### src/rtl/sevenseg_scan.sv
// sevenseg_scan: time-multiplexed scan controller for a bank of seven-segment
// digits sharing one BCD decoder. New frames are double-buffered and only
// committed at the start of a frame so a displayed number never tears.
module sevenseg_scan #(
    parameter int NUM_DIGITS   = 4,
    parameter int REFRESH_DIV  = 50000,
    parameter int BLANK_CYCLES = 16
) (
    input  logic                    clk,
    input  logic                    reset_n,
    input  logic                    load,
    input  logic [4*NUM_DIGITS-1:0] digits_in,
    input  logic                    lz_blank,
    output logic [3:0]              bcd_out,
    output logic [NUM_DIGITS-1:0]   digit_en,
    output logic                    frame_done
);

    localparam int CNT_MAX = (REFRESH_DIV > BLANK_CYCLES) ? REFRESH_DIV : BLANK_CYCLES;
    localparam int CNT_W   = (CNT_MAX > 1) ? $clog2(CNT_MAX) : 1;
    localparam int IDX_W   = $clog2(NUM_DIGITS);

    typedef enum logic {
        BLANK = 1'b0,
        DRIVE = 1'b1
    } state_t;

    state_t                  state;
    state_t                  state_nxt;
    logic [CNT_W-1:0]        cnt;
    logic [CNT_W-1:0]        cnt_nxt;
    logic [IDX_W-1:0]        idx;
    logic [IDX_W-1:0]        idx_nxt;
    logic                    commit;
    logic                    wrap;

    logic [4*NUM_DIGITS-1:0] pending;
    logic                    pend_valid;
    logic [4*NUM_DIGITS-1:0] display;
    logic [4*NUM_DIGITS-1:0] display_nxt;

    logic [NUM_DIGITS-1:0]   upper_zero;
    logic [NUM_DIGITS-1:0]   suppress;
    logic [NUM_DIGITS-1:0]   en_nxt;
    logic [3:0]              bcd_nxt;

    // Phase sequencing: count through the blank gap, then the drive slot,
    // advancing to the next digit at the end of each drive slot.
    always_comb begin
        state_nxt = state;
        cnt_nxt   = cnt + 1'b1;
        idx_nxt   = idx;
        commit    = 1'b0;
        wrap      = 1'b0;
        case (state)
            BLANK: begin
                if (cnt == CNT_W'(BLANK_CYCLES - 1)) begin
                    cnt_nxt   = '0;
                    state_nxt = DRIVE;
                    commit    = (idx == '0) && pend_valid;
                end
            end
            DRIVE: begin
                if (cnt == CNT_W'(REFRESH_DIV - 1)) begin
                    cnt_nxt   = '0;
                    state_nxt = BLANK;
                    if (idx == IDX_W'(NUM_DIGITS - 1)) begin
                        idx_nxt = '0;
                        wrap    = 1'b1;
                    end else begin
                        idx_nxt = idx + 1'b1;
                    end
                end
            end
            default: begin
                state_nxt = BLANK;
                cnt_nxt   = '0;
            end
        endcase
    end

    // Scan state registers.
    always_ff @(posedge clk or negedge reset_n) begin
        if (!reset_n) begin
            state <= BLANK;
            cnt   <= '0;
            idx   <= '0;
        end else begin
            state <= state_nxt;
            cnt   <= cnt_nxt;
            idx   <= idx_nxt;
        end
    end

    // Double buffer: a load always lands in pending, and a commit moves the
    // previous pending into display; a load in the commit cycle stays pending.
    always_ff @(posedge clk or negedge reset_n) begin
        if (!reset_n) begin
            pending    <= '0;
            pend_valid <= 1'b0;
            display    <= '0;
        end else begin
            if (commit) begin
                display    <= pending;
                pend_valid <= 1'b0;
            end
            if (load) begin
                pending    <= digits_in;
                pend_valid <= 1'b1;
            end
        end
    end

    // Leading-zero suppression: a digit is blank when it and every higher digit
    // are zero; digit 0 always stays lit so a zero value still shows "0".
    always_comb begin
        upper_zero = '0;
        suppress   = '0;
        upper_zero[NUM_DIGITS-1] = (display[4*(NUM_DIGITS-1) +: 4] == 4'd0);
        for (int i = NUM_DIGITS - 2; i >= 0; i--) begin
            upper_zero[i] = upper_zero[i+1] && (display[4*i +: 4] == 4'd0);
        end
        for (int i = 1; i < NUM_DIGITS; i++) begin
            suppress[i] = lz_blank && upper_zero[i];
        end
    end

    // Output selection. The nibble is taken from the frame about to be shown,
    // so on a commit the decoder input changes while the commons are still off.
    always_comb begin
        display_nxt = commit ? pending : display;
        bcd_nxt     = 4'd0;
        en_nxt      = '0;
        for (int i = 0; i < NUM_DIGITS; i++) begin
            if (idx == IDX_W'(i)) begin
                bcd_nxt   = display_nxt[4*i +: 4];
                en_nxt[i] = (state == DRIVE) && !suppress[i];
            end
        end
    end

    // Registered outputs, one cycle behind the scan state.
    always_ff @(posedge clk or negedge reset_n) begin
        if (!reset_n) begin
            bcd_out    <= 4'd0;
            digit_en   <= '0;
            frame_done <= 1'b0;
        end else begin
            bcd_out    <= bcd_nxt;
            digit_en   <= en_nxt;
            frame_done <= wrap;
        end
    end

endmodule

### config.mk
export PLATFORM = asap7
export DESIGN_NAME = sevenseg_scan
export DESIGN_NICKNAME = d
export VERILOG_FILES = /design/src/rtl/sevenseg_scan.sv
export SDC_FILE = /design/constraint.sdc
export NUM_CORES = 1
export LEC_CHECK = 0
export BUFFER_PORTS_ARGS = -buffer_cell BUFx2_ASAP7_75t_R
export CORE_MARGIN = 2.5
export CORE_UTILIZATION = 25
export CORNER = TC
export CTS_CLUSTER_DIAMETER = 25
export CTS_CLUSTER_SIZE = 40
export DETAILED_ROUTE_END_ITERATION = 12
export PLACE_DENSITY = 0.5
export SLEW_MARGIN = 10
export SYNTH_ARGS = -nofsm -noshare
export SYNTH_HDL_FRONTEND = slang
export SYNTH_SLANG_ARGS = --single-unit
### constraint.sdc
# times in ps, capacitances in fF
create_clock -name clk -period 365 [get_ports clk]
set_input_delay 18.25 -clock clk [delete_from_list [all_inputs] [get_ports clk]]
set_output_delay 18.25 -clock clk [all_outputs]
set_load 0.5 [all_outputs]
### asap7_excerpts/config.mk
# Excerpt of asap7/config.mk
# A value set with ?= is a default, which the design's own settings replace.
export DONT_USE_CELLS          = *x1p*_ASAP7* *xp*_ASAP7*
export DONT_USE_CELLS          += SDF* ICG*
export IO_PLACER_H             ?= M4
export IO_PLACER_V             ?= M5
export MIN_ROUTING_LAYER       ?= M2
export MIN_CLK_ROUTING_LAYER   ?= M4
export MAX_ROUTING_LAYER       ?= M7
### asap7_excerpts/tech.lef
# Excerpt of asap7/lef/asap7_tech_1x_201209.lef
LAYER M2
  TYPE ROUTING ;
  DIRECTION HORIZONTAL ;
  WIDTH 0.018 ;
  PITCH 0.045 0.036 ;
END M2
LAYER M3
  TYPE ROUTING ;
  DIRECTION VERTICAL ;
  PITCH 0.036 ;
  WIDTH 0.018 ;
END M3
LAYER M4
  TYPE ROUTING ;
  DIRECTION HORIZONTAL ;
  PITCH 0.048 ;
  WIDTH 0.024 ;
END M4
LAYER M5
  TYPE ROUTING ;
  DIRECTION VERTICAL ;
  PITCH 0.048 ;
  WIDTH 0.024 ;
END M5
LAYER M6
  TYPE ROUTING ;
  DIRECTION HORIZONTAL ;
  PITCH 0.064 ;
  WIDTH 0.032 ;
END M6
LAYER M7
  TYPE ROUTING ;
  DIRECTION VERTICAL ;
  PITCH 0.064 ;
  WIDTH 0.032 ;
  TYPE ROUTING ;
  DIRECTION VERTICAL ;
END M7
# Excerpt of asap7/lef/asap7sc7p5t_28_R_1x_220121a.lef
SITE asap7sc7p5t
  CLASS CORE ;
  SIZE 0.054 BY 0.270 ;
END asap7sc7p5t
### asap7_excerpts/setRC.tcl
# Excerpt of asap7/setRC.tcl
# kohm/um and fF/um, for estimates until the routed wires are extracted.
set_layer_rc -layer M2 -resistance 4.62311E-02 -capacitance 1.84542E-01
set_layer_rc -layer M3 -resistance 3.63251E-02 -capacitance 1.53955E-01
set_layer_rc -layer M4 -resistance 2.03083E-02 -capacitance 1.89434E-01
set_layer_rc -layer M5 -resistance 1.93005E-02 -capacitance 1.71593E-01
set_layer_rc -layer M6 -resistance 1.18619E-02 -capacitance 1.76146E-01
set_layer_rc -layer M7 -resistance 1.25311E-02 -capacitance 1.47030E-01
set_wire_rc -signal -resistance 3.23151E-02 -capacitance 1.73323E-01
set_wire_rc -clock -resistance 5.13971E-02 -capacitance 1.44549E-01
### asap7_excerpts/cells.lib
/* An excerpt, not the whole library; the values are those that the flow read. Cells: for some kinds
   of gate, the type with the most total area after synthesis of run 1. It also covers part of the
   worst setup path after layout of run 1. Some of that path's arcs have their delay table, with
   only the index points near the path's slews and loads. Where several tables fit an arc's edges,
   the slowest sets its delay; tables that set no delay on this path are left out. Further tables
   are examples, with their first few index points only. Units and nominal conditions, the same in
   each file, are given once. Other cells, attributes and tables are omitted. */
/* asap7/lib/NLDM/asap7sc7p5t_AO_RVT_TT_nldm_211120.lib.gz */
library (asap7sc7p5t_AO_RVT_TT_nldm_211120) {
  delay_model : table_lookup;
  capacitive_load_unit (1,ff);
  leakage_power_unit : "1pW";
  time_unit : "1ps";
  voltage_unit : "1V";
  input_threshold_pct_fall : 50;
  input_threshold_pct_rise : 50;
  nom_temperature : 25;
  nom_voltage : 0.7;
  output_threshold_pct_fall : 50;
  output_threshold_pct_rise : 50;
  slew_lower_threshold_pct_fall : 10;
  slew_lower_threshold_pct_rise : 10;
  slew_upper_threshold_pct_fall : 90;
  slew_upper_threshold_pct_rise : 90;
  operating_conditions (PVT_0P7V_25C) {
    process : 1;
    temperature : 25;
    voltage : 0.7;
  }
  cell (AOI21x1_ASAP7_75t_R) {
    area : 0.11664;
    leakage_power () {
      value : 126.959;
    }
    pin (Y) {
      direction : output;
      function : "(!A1 * !B) + (!A2 * !B)";
    }
    pin (A1) {
      direction : input;
      capacitance : 1.11252;
    }
    pin (A2) {
      direction : input;
      capacitance : 0.963289;
    }
    pin (B) {
      direction : input;
      capacitance : 1.13437;
    }
  }
}
/* asap7/lib/NLDM/asap7sc7p5t_INVBUF_RVT_TT_nldm_220122.lib.gz */
library (asap7sc7p5t_INVBUF_RVT_TT_nldm_211120) {
  lu_table_template (delay_template_7x7_x1) {
    variable_1 : input_net_transition;
    variable_2 : total_output_net_capacitance;
  }
  cell (BUFx3_ASAP7_75t_R) {
    area : 0.08748;
    pin (Y) {
      direction : output;
      function : "A";
      timing () {
        related_pin : "A";
        timing_sense : positive_unate;
        timing_type : combinational;
        cell_fall (delay_template_7x7_x1) {
          index_1 ("10, 20, 40");
          index_2 ("2.88, 5.76, 11.52");
          values ( \
            "20.5664, 24.3236, 30.9962", \
            "24.2364, 27.9728, 34.4761", \
            "30.5576, 34.4179, 41.1153" \
          );
        }
      }
    }
    pin (A) {
      direction : input;
      capacitance : 0.62959;
    }
  }
}
/* asap7/lib/NLDM/asap7sc7p5t_OA_RVT_TT_nldm_211120.lib.gz */
library (asap7sc7p5t_OA_RVT_TT_nldm_211120) {
  lu_table_template (delay_template_7x7_x1) {
    variable_1 : input_net_transition;
    variable_2 : total_output_net_capacitance;
  }
  cell (OA22x2_ASAP7_75t_R) {
    area : 0.1458;
    pin (Y) {
      direction : output;
      function : "(A1 * B1) + (A1 * B2) + (A2 * B1) + (A2 * B2)";
      timing () {
        related_pin : "B1";
        timing_sense : positive_unate;
        timing_type : combinational;
        when : "(A1 * A2 * !B2)";
        cell_fall (delay_template_7x7_x1) {
          index_1 ("5, 10, 20, 40");
          index_2 ("1.44, 2.88");
          values ( \
            "26.0231, 29.5218", \
            "27.3442, 30.8742", \
            "29.9379, 33.4518", \
            "34.9139, 38.5259" \
          );
        }
      }
    }
    pin (A1) {
      direction : input;
      capacitance : 0.547235;
    }
    pin (A2) {
      direction : input;
      capacitance : 0.585863;
    }
    pin (B1) {
      direction : input;
      capacitance : 0.500152;
    }
    pin (B2) {
      direction : input;
      capacitance : 0.554659;
    }
  }
}
/* asap7/lib/NLDM/asap7sc7p5t_SEQ_RVT_TT_nldm_220123.lib */
library (asap7sc7p5t_SEQ_RVT_TT_nldm_220123) {
  lu_table_template (delay_template_7x7) {
    variable_1 : input_net_transition;
    variable_2 : total_output_net_capacitance;
  }
  power_lut_template (passive_power_template_7x1) {
    variable_1 : input_transition_time;
  }
  cell (DFFASRHQNx1_ASAP7_75t_R) {
    area : 0.37908;
    leakage_power () {
      value : 288.555;
    }
    pin (QN) {
      direction : output;
      function : "IQN";
      timing () {
        related_pin : "CLK";
        timing_sense : non_unate;
        timing_type : rising_edge;
        cell_fall (delay_template_7x7) {
          index_1 ("20, 40");
          index_2 ("0.72, 1.44");
          values ( \
            "57.3852, 63.2169", \
            "63.0432, 68.8819" \
          );
        }
      }
    }
    pin (CLK) {
      direction : input;
      capacitance : 0.462899;
      internal_power () {
        when : "(!D * !RESETN * !SETN * !QN)";
        rise_power (passive_power_template_7x1) {
          index_1 ("5, 10");
          values ( \
            "0.267014, 0.264108" \
          );
        }
      }
    }
    pin (D) {
      direction : input;
      capacitance : 0.561679;
    }
    pin (RESETN) {
      direction : input;
      capacitance : 0.73979;
    }
    pin (SETN) {
      direction : input;
      capacitance : 1.07945;
    }
    ff (IQN,IQNN) {
      clear : "!SETN";
      clocked_on : "CLK";
      next_state : "!D";
      preset : "!RESETN";
    }
  }
}
/* asap7/lib/NLDM/asap7sc7p5t_SIMPLE_RVT_TT_nldm_211120.lib.gz */
library (asap7sc7p5t_SIMPLE_RVT_TT_nldm_211120) {
  lu_table_template (delay_template_7x7_x1) {
    variable_1 : input_net_transition;
    variable_2 : total_output_net_capacitance;
  }
  cell (AND3x1_ASAP7_75t_R) {
    area : 0.08748;
    leakage_power () {
      value : 100.76;
    }
    pin (Y) {
      direction : output;
      function : "(A * B * C)";
    }
    pin (A) {
      direction : input;
      capacitance : 0.589755;
    }
    pin (B) {
      direction : input;
      capacitance : 0.553015;
    }
    pin (C) {
      direction : input;
      capacitance : 0.55229;
    }
  }
  cell (AND5x2_ASAP7_75t_R) {
    area : 0.2916;
    pin (Y) {
      direction : output;
      function : "(A * B * C * D * E)";
      timing () {
        related_pin : "C";
        timing_sense : positive_unate;
        timing_type : combinational;
        cell_rise (delay_template_7x7_x1) {
          index_1 ("40, 80");
          index_2 ("11.52, 23.04");
          values ( \
            "68.1517, 91.9185", \
            "74.5395, 98.4885" \
          );
        }
      }
    }
    pin (A) {
      direction : input;
      capacitance : 0.997415;
    }
    pin (B) {
      direction : input;
      capacitance : 0.948971;
    }
    pin (C) {
      direction : input;
      capacitance : 0.977818;
    }
    pin (D) {
      direction : input;
      capacitance : 0.947618;
    }
    pin (E) {
      direction : input;
      capacitance : 0.934934;
    }
  }
  cell (NAND2x1_ASAP7_75t_R) {
    area : 0.08748;
    pin (Y) {
      direction : output;
      function : "(!A) + (!B)";
      timing () {
        related_pin : "B";
        timing_sense : negative_unate;
        timing_type : combinational;
        cell_fall (delay_template_7x7_x1) {
          index_1 ("20, 40, 80");
          index_2 ("0.72, 1.44");
          values ( \
            "10.2158, 13.1088", \
            "12.9037, 16.8992", \
            "15.9811, 21.3879" \
          );
        }
      }
    }
    pin (A) {
      direction : input;
      capacitance : 0.990183;
    }
    pin (B) {
      direction : input;
      capacitance : 0.990331;
    }
  }
  cell (NOR3x1_ASAP7_75t_R) {
    area : 0.16038;
    pin (Y) {
      direction : output;
      function : "(!A * !B * !C)";
      timing () {
        related_pin : "C";
        timing_sense : negative_unate;
        timing_type : combinational;
        cell_rise (delay_template_7x7_x1) {
          index_1 ("10, 20");
          index_2 ("1.44, 2.88, 5.76");
          values ( \
            "16.3987, 22.1315, 33.496", \
            "18.8082, 24.5645, 35.9626" \
          );
        }
      }
    }
    pin (A) {
      direction : input;
      capacitance : 1.31584;
    }
    pin (B) {
      direction : input;
      capacitance : 1.27821;
    }
    pin (C) {
      direction : input;
      capacitance : 1.2352;
    }
  }
}
Yosys cells after proc, flatten, opt, wreduce, memory -nomap -nowiden

Index checks and enable logic that the tools add are counted.
Widths: inputs -> output; s select.

Add/sub/neg operators: 2
Eq/ne operators: 5
Mux-type cells: 23
Bitwise logic cells: 1
Reductions and logical operators: 18

Operator list:

| operator              | number |
|---|---|
| $mux 16               | 3 |
| $pmux 16 s2           | 1 |
| $add 16x1->16 const B | 1 |
| $eq 16x16->1 const B  | 1 |
| $eq 16x4->1 const B   | 1 |
| $mux 4                | 4 |
| $mux 1                | 13 |
| $logic_not 4->1       | 3 |
| $logic_and 1x1->1     | 9 |
| $eq 2x2->1 const B    | 2 |
| $logic_not 1->1       | 3 |
| $add 2x1->2 const B   | 1 |
| $eq 2x1->1 const B    | 1 |
| $logic_not 2->1       | 1 |
| $mux 2                | 1 |
| $pmux 1 s2            | 1 |
| $reduce_and 2->1      | 1 |
| $reduce_bool 2->1     | 1 |
| $not 1->1             | 1 |

Register bits after elaboration: 61
Bits of input ports: 20
Output and inout bits: 9
Logic and storage cells: 58

Depth between registers and ports, before layout

Gate-level depths: netlist of run 1.

Depth after elaboration: 9
Mapped depth: 7
Depth with buffers taken out: 5

Least setup slack after synthesis of run 1

OpenSTA, ideal clock, no wires.

Path type: reg2reg
Start point: reg cnt[0]
End point: reg cnt[15]
Library setup time: 18.6 ps
Data arrival time: 290.4 ps
Required time: 346.4 ps
Setup slack: 56.0 ps
Stages on the path, launching flop included: 7
Path buffers: 1
Clock period less this slack: 309.0 ps
Cell sequence: DFFASRHQNx1 > OR5x1 > OR4x1 > BUFx6f > OR3x1 > XOR2x2 > AND2x4

Word-level cells in the longest chain between the ends: 3
Elaborated cells on any way between the ends: 6
Classes of those cells: 1 x add/sub; 2 x eq/ne; 3 x mux

Ends and longest elaborated chain:

| what                                  | RTL line | RTL |
|---|---|---|
| from (decl)                           | 30       | `logic [CNT_W-1:0] cnt;` |
| from (signal assigned)                | 90       | `cnt <= cnt_nxt;` |
| $add 16x1->16 (tied with other cells) | 51       | `cnt_nxt = cnt + 1'b1;` |
| $mux 16 (on tied branches)            | 64, 57   |  |
| $pmux 16 s2 *                         | 55       | `case (state)` |
| net cnt_nxt[15]                       | 31       | `logic [CNT_W-1:0] cnt_nxt;` |

Mark *: on every way through the listed nets, which the timed path passes. The rest lies on a longest branch.
A chain may end at the register's enable or synchronous reset.

Worst setup path in the final report of run 1

Start point: reg cnt[0]
End point: reg bcd_out[0]

Word-level cells in the longest chain between the ends: 8

Ends and longest elaborated chain:

| what                 | RTL line | RTL |
|---|---|---|
| $eq 16x4->1 *        | 57       | `if (cnt == CNT_W'(BLANK_CYCLES - 1)) begin` |
| $mux 1 *             | 57       |  |
| $mux 1 *             | 55       |  |
| $mux 16 *            | -        |  |
| $mux 4 (3 in a row)  | 135      | `if (idx == IDX_W'(i)) begin` |
| $mux 4 *             | 135      |  |
| net bcd_nxt[0]       | 45       | `logic [3:0] bcd_nxt;` |
| to (signal assigned) | 149      | `bcd_out <= bcd_nxt;` |
| to (decl)            | 14       | `output logic [3:0] bcd_out,` |

Marks and branches as above.

Use of the excerpt's cells after synthesis of run 1

Instances and area:

| library cell                  | number | total area (µm²) |
|---|---|---|
| DFFASRHQNx1                   | 61     | 23.124 |
| AND3x1                        | 23     | 2.012 |
| AOI21x1                       | 17     | 1.983 |
| AND5x2                        | 2      | 0.583 |
| OA22x2                        | 4      | 0.583 |
| BUFx3                         | 2      | 0.175 |
| NAND2x1                       | 2      | 0.175 |
| NOR3x1                        | 1      | 0.160 |
| types not in the excerpt (20) | 130    | 12.743 |
| all cells                     | 242    | 41.538 |

Cell delays on the worst setup path of the routed design of run 1

Loads are pin plus wire capacitance. Wire resistance can move a delay away from a plain table lookup.

Path type: reg2reg
Clock arrival at the launching flip-flop: 61.5 ps

Arcs:

| library cell | arc     | transitions | wire delay to the input (ps) | input transition (ps) | load capacitance (fF) | cell delay (ps) |
|---|---|---|---|---|---|---|
| DFFASRHQNx1  | CLK->QN | rise->fall  | 0.0                          | 20.9                  | 1.43                  | 63.3 |
| BUFx3        | A->Y    | fall->fall  | 0.1                          | 27.4                  | 3.56                  | 27.3 |
| NOR3x1       | C->Y    | fall->rise  | 0.4                          | 13.4                  | 4.42                  | 29.0 |
| AND5x2       | C->Y    | rise->rise  | 0.2                          | 51.4                  | 14.08                 | 74.3 |
| NAND2x1      | B->Y    | rise->fall  | 2.4                          | 74.4                  | 1.22                  | 19.2 |
| BUFx6f       | A->Y    | fall->fall  | 0.0                          | 23.6                  | 25.14                 | 34.4 |
| OA211x2      | A2->Y   | fall->fall  | 4.7                          | 38.9                  | 0.65                  | 40.0 |
| OA22x2       | B1->Y   | fall->fall  | 0.1                          | 12.7                  | 0.72                  | 26.3 |

Data arrival time: 383.1 ps
Required time: 421.2 ps
Setup slack: 38.1 ps

==> results.tsv, run 1 <==
metric	value	unit
arrival	383	ps
cts_buffers	9	
crit_path_cell_trace	BUFx3, NOR3x1, AND5x2, NAND2x1, BUFx6f, OA211x2, OA22x2	
synthXorXnorAreaFrac	0.0425	
final_common_cell	BUFx2	
synth-compound-area-share	0.176	
synthAdderAreaFrac	0	
grt_pass1_wl	1330	µm
cts_resized	0	
regArea	23.1	µm²
clkTransAtPathRegs	21	ps
syn-cell-area	41.5	µm²
area_growth	27.0	%
clockPowerShare	0.448	
ir_drop	0.00159	V
grt_usage	0.0318	
routed_wl	810	µm
syn_inst	242	
async_reset_ff_frac	1.00	
holdWs	1.83	ps
yosysSeqAreaShare	0.557	
cellPowerDensity	6840	nW/µm²
dieWidth	17.9	µm
slew_headroom	0.445	
instances_no_fill	467	
io_pins	29	
yosysTopAreaCell	DFFASRHQNx1	
synthDistinctLibCells	28	
drt_pass1_iterations	4	
die_area	320	µm²
drc	0	
synth-main-ff-cell	DFFASRHQNx1	
status	finished, final reports clean	
finalCriticalPeriod	327	ps
combPwrFrac	0.103	
path_buf_inv	2	
power.switching	0.0999	mW
finish.utilization	0.323	
core	163	µm²
hpwlAfterDp	585	µm
r2r_slack	38	ps
cts_hold_buffers	33	
clock_skew	4.18	ps
hold_violations	0	
slew_violations	0	
grt_max_degree	40	
max_freq	3.06	GHz
insertion_delay	62	ps
grt_pass1_vias	2490	
max-cap-violations	0	
fin_setup_tns	0	ps
syn_area_per_cell	0.172	µm²
final_cell_mix	BUFx2, DFFASRHQNx1, TIEHIx1	
diodes	0	
clock-sinks	61	
worst-path-max-fanout	24	
finalInstanceArea	52.8	µm²
critPathSlowestCell	AND5x2	
cts_buffer_depth	2	
required	421	ps
synth_area_leaders	DFFASRHQNx1, AND3x1, AOI21x1, AO21x1, NOR2x1	
start_util	0.255	
overflow	0	
cpPeakStageDelay	74	ps
fp.dieH	17.9	µm
postCtsSetupBuffers	0	
yosysTopAreaCellShare	0.557	
multi_input_comb_area	16.4	µm²
fill_cells	771	
rr_worst_depth	7	
finalCritPeriodShare	0.896	
place_inst	418	
total_power	0.361	mW
place_area	48.4	µm²
power_switching_share	0.277	
p_leak	34.9	nW
htreeDepth	3	
setup_viol	0	
via_per_inst	5.62	
dp_slack	45.2	ps
hold_class	primary input to async pin	
antenna_left	0	
rsz0062_at_grt	false	
portBuffers	28	
cp_top_family	simple AND/OR/NAND/NOR gates	
synth-simple-area-share	0.178	
final_nets	388	
crit_type	flip-flop to flip-flop	
synth_comb_area_leader	simple AND/OR/NAND/NOR gates	
rr_startpoint	cnt[0]$_DFF_PN0_	
power.internal	0.261	mW
cp-start-kind	flip-flop	
row_count	47	
clock-root-buffer	BUFx4	
worst_slew_pin_slew	178	ps
vias	2626	
seqPwrFrac	0.449	
drive_gt1_frac	0.300	
place_congestion	0.519	
drtIter0Drc	68	
yosysWarnings	1	
synth_seq_cells	61	
cts_tree	built	
wl_per_cell	1.73	µm
timing.rr.end	bcd_out[0]$_DFF_PN0_	
postLayoutSetupSlackWorst	38.1	ps
cp-end-kind	flip-flop	
## cell usage after synthesis, drive strengths merged, types with 2 or more instances
cell / instances
XOR2: 8
AND4: 5
AOI21: 17
AND3: 23
AO21: 18
BUF: 11
INV: 20
OA22: 4
AOI211: 7
OAI21: 13
OA21: 3
OR3: 6
NAND2: 2
NOR2: 18
DFFASRHQN: 61
AND5: 6
AND2: 6
OR2: 3
XNOR2: 3
OR4: 4
## logic make-up (layout without fill, tap and decap cells)
family	Yosys count	after routing
buffers and inverters	31	102
flip-flops	61	61
AND/OR/NAND/NOR	75	75
AO/OA/AOI/OAI	63	63
other	1	61
XOR/XNOR	11	11
## registers in the layout, indices dropped and copies added (netlist names)
register    count
bcd_out         4
cnt            16
digit_en        4
display        16
frame_done      1
idx             2
pend_valid      1
pending        16
state           1
## final cells by class
type,count,area share
multi-input cells,149,0.312
tie cells,61,0.0506
repair buffers,66,0.0948
clock inverters,2,0.00276
inverters,20,0.0166
clock buffers,14,0.0332
well taps,94,0.0520
flip-flops and latches,61,0.438
## worst register-to-register path, stage delays in order (launching register included)
cell         delay (ps)
DFFASRHQNx1          63
BUFx3                27
NOR3x1               29
AND5x2               74
NAND2x1              22
BUFx6f               34
OA211x2              45
OA22x2               26
## how the worst max path moves through the flow
| stage | to | slack, ps | start | depth (start not counted) |
|---|---|---|---|---|
| 6_report | bcd_out[0]$_DFF_PN0_ | 38 | cnt[0]$_DFF_PN0_ | 7 |
| 3_3_place_gp | bcd_out[0]$_DFF_PN0_ | 49 | cnt[0]$_DFF_PN0_ | 7 |
| 4_1_cts | bcd_out[0]$_DFF_PN0_ | 41 | cnt[0]$_DFF_PN0_ | 7 |
| 5_1_grt | bcd_out[0]$_DFF_PN0_ | 28 | cnt[0]$_DFF_PN0_ | 7 |
| 3_5_place_dp | bcd_out[0]$_DFF_PN0_ | 45 | cnt[0]$_DFF_PN0_ | 7 |
| 2_1_floorplan | cnt[15]$_DFF_PN0_ | 56 | cnt[0]$_DFF_PN0_ | 6 |
## power groups by stage
stage	combinational, mW	sequential (mW)	clock, mW
finish	0.0370	0.162	0.162
floorplan	0.0207	0.164	0
CTS	0.0372	0.162	0.164
global route	0.0400	0.163	0.171
detailed placement	0.0314	0.166	0
global placement	0.0311	0.166	0
## layer usage
layer | vias up | share of wire | GRT usage | routed length [µm]
M5 | 0 | 0.035 | 0.0136 | 28
M6 | 0 | 0 | 0 | 0
M1 | 1032 | - | - | -
M2 | 1484 | 0.46 | 0.0768 | 372
M7 | - | 0 | 0 | 0
M4 | 25 | 0.069 | 0.0118 | 56
M3 | 85 | 0.44 | 0.0542 | 353
Power figures use the tool's default switching activity.
==> run 2, diff against run 1 <==
--- a/config.mk
+++ b/config.mk
@@ -6,13 +6,16 @@
 export NUM_CORES = 1
 export LEC_CHECK = 0
 export BUFFER_PORTS_ARGS = -buffer_cell BUFx2_ASAP7_75t_R
+export CELL_PAD_IN_SITES_DETAIL_PLACEMENT = 0
+export CELL_PAD_IN_SITES_GLOBAL_PLACEMENT = 1
 export CORE_MARGIN = 2.5
 export CORE_UTILIZATION = 25
 export CORNER = TC
 export CTS_CLUSTER_DIAMETER = 25
 export CTS_CLUSTER_SIZE = 40
 export DETAILED_ROUTE_END_ITERATION = 12
-export PLACE_DENSITY = 0.5
+export PLACE_DENSITY = 0.56
+export SKIP_CTS_REPAIR_TIMING = 1
 export SLEW_MARGIN = 10
 export SYNTH_ARGS = -nofsm -noshare
 export SYNTH_HDL_FRONTEND = slang
==> results.tsv, run 2 (synthesis gave the netlist of run 1 again) <==
metric	value	unit	change
status	finished, final reports clean		
cellPowerDensity	6740	nW/µm²	-1.5%
arrival	361	ps	-22 ps
crit_path_cell_trace	OR5x1, OR4x1, OR3x1, XOR2x2, AND2x4		
dieWidth	17.9	µm	unchanged
drt_pass1_iterations	2		-2
drtIter0Drc	43		-37%
max_freq	3.17	GHz	+3.5%
fp.dieH	17.9	µm	unchanged
start_util	0.255		unchanged
finalCritPeriodShare	0.866		-0.0299
grt_max_degree	34		-15%
required	410	ps	-12 ps
p_leak	35.3	nW	+1.1%
wl_per_cell	1.70	µm	-2.1%
io_pins	29		unchanged
area_growth	27.6	%	
setup_viol	0		unchanged
slew_violations	0		unchanged
hpwlAfterDp	583	µm	-0.27%
cts_tree	built		
clkTransAtPathRegs	21	ps	about the same
cpPeakStageDelay	71	ps	-3 ps
vias	2662		+1.4%
holdWs	6.81	ps	+4.98 ps
insertion_delay	62	ps	about the same
drc	0		unchanged
fin_setup_tns	0	ps	unchanged
critPathSlowestCell	DFFASRHQNx1		
grt_pass1_vias	2387		-4.1%
diodes	0		unchanged
routed_wl	800	µm	-1.2%
cp-end-kind	flip-flop		
row_count	47		unchanged
grt_pass1_wl	1270	µm	-4.1%
worst-path-max-fanout	7		-71%
worst_slew_pin_slew	139	ps	-38.6 ps
hold_class	primary input to flip-flop		
portBuffers	28		unchanged
cts_buffers	9		unchanged
hold_violations	0		unchanged
antenna_left	0		unchanged
drive_gt1_frac	0.308		+0.00742
final_nets	392		+1.0%
die_area	320	µm²	unchanged
clock_skew	4.14	ps	-0.0349 ps
finalCriticalPeriod	316	ps	-10.9 ps
grt_usage	0.0313		-0.000427
clock-root-buffer	BUFx4		
ir_drop	0.00160	V	+0.90%
core	163	µm²	unchanged
place_congestion	0.539		+3.8%
htreeDepth	3		unchanged
final_common_cell	BUFx2		
max-cap-violations	0		unchanged
overflow	0		unchanged
r2r_slack	49	ps	+11 ps
via_per_inst	5.65		+0.51%
final_cell_mix	BUFx2, DFFASRHQNx1, TIEHIx1		
reg.largest.list	cnt x16, display x16, pending x16		
crit_type	flip-flop to flip-flop		
cp-start-kind	flip-flop		
clock-sinks	61		unchanged
cts_buffer_depth	2		unchanged
slew_headroom	0.566		+0.121
rsz0062_at_grt	false		
-- run 2: cell count changes in the layout (fill, tap and decap cells not counted), sizes merged --
cell and change:
BUF +4
-- run 2: final cells by class --
type	count	area (µm²)
Tie cell	61	2.67
Fill cell	775	110
Clock buffer	14	1.72
Tap cell	94	2.74
Timing Repair Buffer	70	5.26
Multi-Input combinational cell	149	16.4
Inverter	20	0.875
Clock inverter	2	0.160
Sequential cell	61	23.1
-- run 2: path summary, 6_finish.rpt --
| check | start | to | cells past startpoint |
|---|---|---|---|
| setup / recovery | cnt[2]$_DFF_PN0_ | cnt[15]$_DFF_PN0_ | 5 |
| hold / removal | digits_in[6] | pending[6]$_DFFE_PN0P_ | 4 |
| setup reg to reg | cnt[2]$_DFF_PN0_ | cnt[15]$_DFF_PN0_ | 5 |
| hold reg to reg | pend_valid$_DFFE_PN0P_ | pend_valid$_DFFE_PN0P_ | 1 |
| max in group asynchronous | reset_n | cnt[5]$_DFF_PN0_ | 4 |
| min in group asynchronous | reset_n | display[11]$_DFF_PN0_ | 4 |
-- run 2: metrics by stage --
step	setup WS (ps)	utilization	std cells	cell area (µm²)	power (mW)
floorplan	56.0	-	302	44.2	0.185
global placement	55.9	0.298	420	48.6	0.197
detailed placement	52.4	0.298	420	48.6	0.197
CTS	49.4	0.309	436	50.4	0.356
global route	41.1	0.325	471	53.0	0.371
finish	49.0	0.325	471	53.0	0.357
-- run 2: worst max-delay path, delay by kind of cell (launching register included) --
kind	cells	cell delay [ps]
xor+xnor	1	36
flops	1	71
simple gates	4	191
-- run 2: metal layers --
metal | up-vias | track usage | routed length (µm)
M2 | 1510 | 0.0747 | 356
M6 | 0 | 0 | 0
M3 | 90 | 0.0525 | 359
M4 | 22 | 0.0137 | 52
M7 | - | 0 | 0
M5 | 0 | 0.0138 | 31
M1 | 1040 | - | -
-- run 2: where the power goes --
part	internal (mW)	switching, mW	total, mW
clock network	0.0878	0.0704	0.158
logic	0.0184	0.0188	0.0372
registers	0.152	0.00922	0.162
==> run 3, diff against run 2 <==
--- a/config.mk
+++ b/config.mk
@@ -6,6 +6,7 @@
 export NUM_CORES = 1
 export LEC_CHECK = 0
 export BUFFER_PORTS_ARGS = -buffer_cell BUFx2_ASAP7_75t_R
+export CAP_MARGIN = 20
 export CELL_PAD_IN_SITES_DETAIL_PLACEMENT = 0
 export CELL_PAD_IN_SITES_GLOBAL_PLACEMENT = 1
 export CORE_MARGIN = 2.5
==> constraint.sdc (replaced) <==
# times in ps, capacitances in fF
create_clock -name clk -period 350 [get_ports clk]
set_input_delay 17.5 -clock clk [delete_from_list [all_inputs] [get_ports clk]]
set_output_delay 17.5 -clock clk [all_outputs]
set_load 0.5 [all_outputs]
==> results.tsv, run 3 (synthesis gave the netlist of run 1 again) <==
metric	value	unit	change
cp-end-kind	flip-flop		
drc	0		unchanged
portBuffers	28		unchanged
slew_headroom	0.404		-0.162
cts_buffers	9		unchanged
postLayoutSetupSlackWorst	43.7	ps	-5.33 ps
power.switching	0.0982	mW	-0.19%
reg.largest.list	cnt x16, display x16, pending x16		
crit_type	flip-flop to flip-flop		
power_switching_share	0.267		-0.00873
status	finished, final reports clean		
seqPwrFrac	0.458		+0.005
setup_viol	0		unchanged
area_growth	26.9	%	
antenna_left	0		unchanged
place_congestion	0.520		-3.5%
ir_drop	0.00153	V	-4.3%
clkTransAtPathRegs	20	ps	-2 ps
grt_usage	0.0314		+0.0000537
p_leak	35.0	nW	-0.87%
slew_violations	0		unchanged
die_area	320	µm²	unchanged
grt_pass1_wl	1270	µm	-0.24%
clock_skew	3.99	ps	-0.152 ps
fp.dieH	17.9	µm	unchanged
cpPeakStageDelay	78	ps	+7 ps
rsz0062_at_grt	false		
hold_violations	0		unchanged
wl_m3	350	µm	-2.5%
hold_class	primary input to async pin		
dp_slack	48.6	ps	-3.84 ps
clock-root-buffer	BUFx4		
max-cap-violations	0		unchanged
hpwlAfterDp	575	µm	-1.3%
critPathSlowestCell	DFFASRHQNx1		
grt_pass1_vias	2368		-0.80%
grt_max_degree	62		+82%
final_cell_mix	BUFx2, DFFASRHQNx1, TIEHIx1		
vias	2718		+2.1%
cts_buffer_depth	2		unchanged
htreeDepth	3		unchanged
start_util	0.255		unchanged
drive_gt1_frac	0.300		-0.00742
io_pins	29		unchanged
finalCriticalPeriod	306	ps	-9.67 ps
overflow	0		unchanged
max_freq	3.26	GHz	+3.2%
cp_top_family	simple AND/OR/NAND/NOR gates		
clock-sinks	61		unchanged
final_nets	389		-0.77%
arrival	362	ps	+2 ps
combPwrFrac	0.104		about the same
cp-start-kind	flip-flop		
wl_per_cell	1.72	µm	+1.2%
finalCritPeriodShare	0.875		+0.00946
highest_layer	M5		
dieWidth	17.9	µm	unchanged
path_buf_inv	1		+1
via_per_inst	5.82		+3.0%
cellPowerDensity	6980	nW/µm²	+3.7%
dr_wl_m4	58	µm	+12%
cts_tree	built		
core	163	µm²	unchanged
row_count	47		unchanged
power.internal	0.270	mW	+4.3%
insertion_delay	61	ps	about the same
routed_wl	803	µm	+0.38%
worst_slew_pin_slew	191	ps	+51.8 ps
final_common_cell	BUFx2		
wirelength_m2	362	µm	+1.7%
fin_setup_tns	0	ps	unchanged
crit_path_cell_trace	NOR3x1, AND5x2, NAND2x1, BUFx6f, OA211x2, OA22x2		
required	406	ps	-4 ps
drtIter0Drc	73		+70%
drt_pass1_iterations	2		unchanged
worst-path-max-fanout	24		+17
clockPowerShare	0.438		-0.005
diodes	0		unchanged
## run 3: changes by cell type in the layout (fill, tap and decap cells not counted)
cell | previous run | this run
BUFx2 | 64 | 62
INVx3 | 1 | 0
INVx4 | 1 | 0
## run 3: routing by layer
metal | track usage | vias up
M1 | - | 1033
M2 | 0.0768 | 1572
M3 | 0.0504 | 90
M4 | 0.0145 | 23
M5 | 0.0138 | 0
M6 | 0 | 0
M7 | 0 | -
## run 3: final cells by class
cell class / count / area [µm²]
clock buffers: 15 / 1.79
fillers: 780 / 110
inverters: 20 / 0.875
multi-input cells: 149 / 16.4
flip-flops and latches: 61 / 23.1
well taps: 94 / 2.74
tie cells: 61 / 2.67
repair buffers: 67 / 5.04
## run 3: worst paths after layout
kind                            cells past startpoint  slack (ps)                    from                       to
worst max-delay path                                6          44        cnt[0]$_DFF_PN0_     bcd_out[0]$_DFF_PN0_
worst min-delay path                                2           2                 reset_n    digit_en[3]$_DFF_PN0_
worst max register to register                      6          44        cnt[0]$_DFF_PN0_     bcd_out[0]$_DFF_PN0_
worst min register to register                      1          57  pend_valid$_DFFE_PN0P_   pend_valid$_DFFE_PN0P_
max in group asynchronous                           2         306                 reset_n   pending[3]$_DFFE_PN0P_
min in group clk                                    4           8           digits_in[15]  pending[15]$_DFFE_PN0P_
## run 3: power by group through the flow
stage / logic [mW] / registers (mW) / clock network (mW)
after floorplan: 0.0216 / 0.171 / 0
after global placement: 0.0324 / 0.173 / 0
after detailed placement: 0.0325 / 0.173 / 0
after CTS: 0.0326 / 0.169 / 0.165
after global routing: 0.0413 / 0.169 / 0.174
final: 0.0381 / 0.169 / 0.161
## run 3: stage by stage
step	utilization	hold slack [ps]	std cells	power (mW)	instance area, µm²
final	0.323	1.61	467	0.368	52.7
after global routing	0.323	3.67	467	0.385	52.7
after CTS	0.309	-27.8	435	0.367	50.4
after detailed placement	0.298	41.4	420	0.205	48.6
after global placement	0.298	41.2	420	0.205	48.6
after floorplan	-	-3.66	302	0.193	44.2
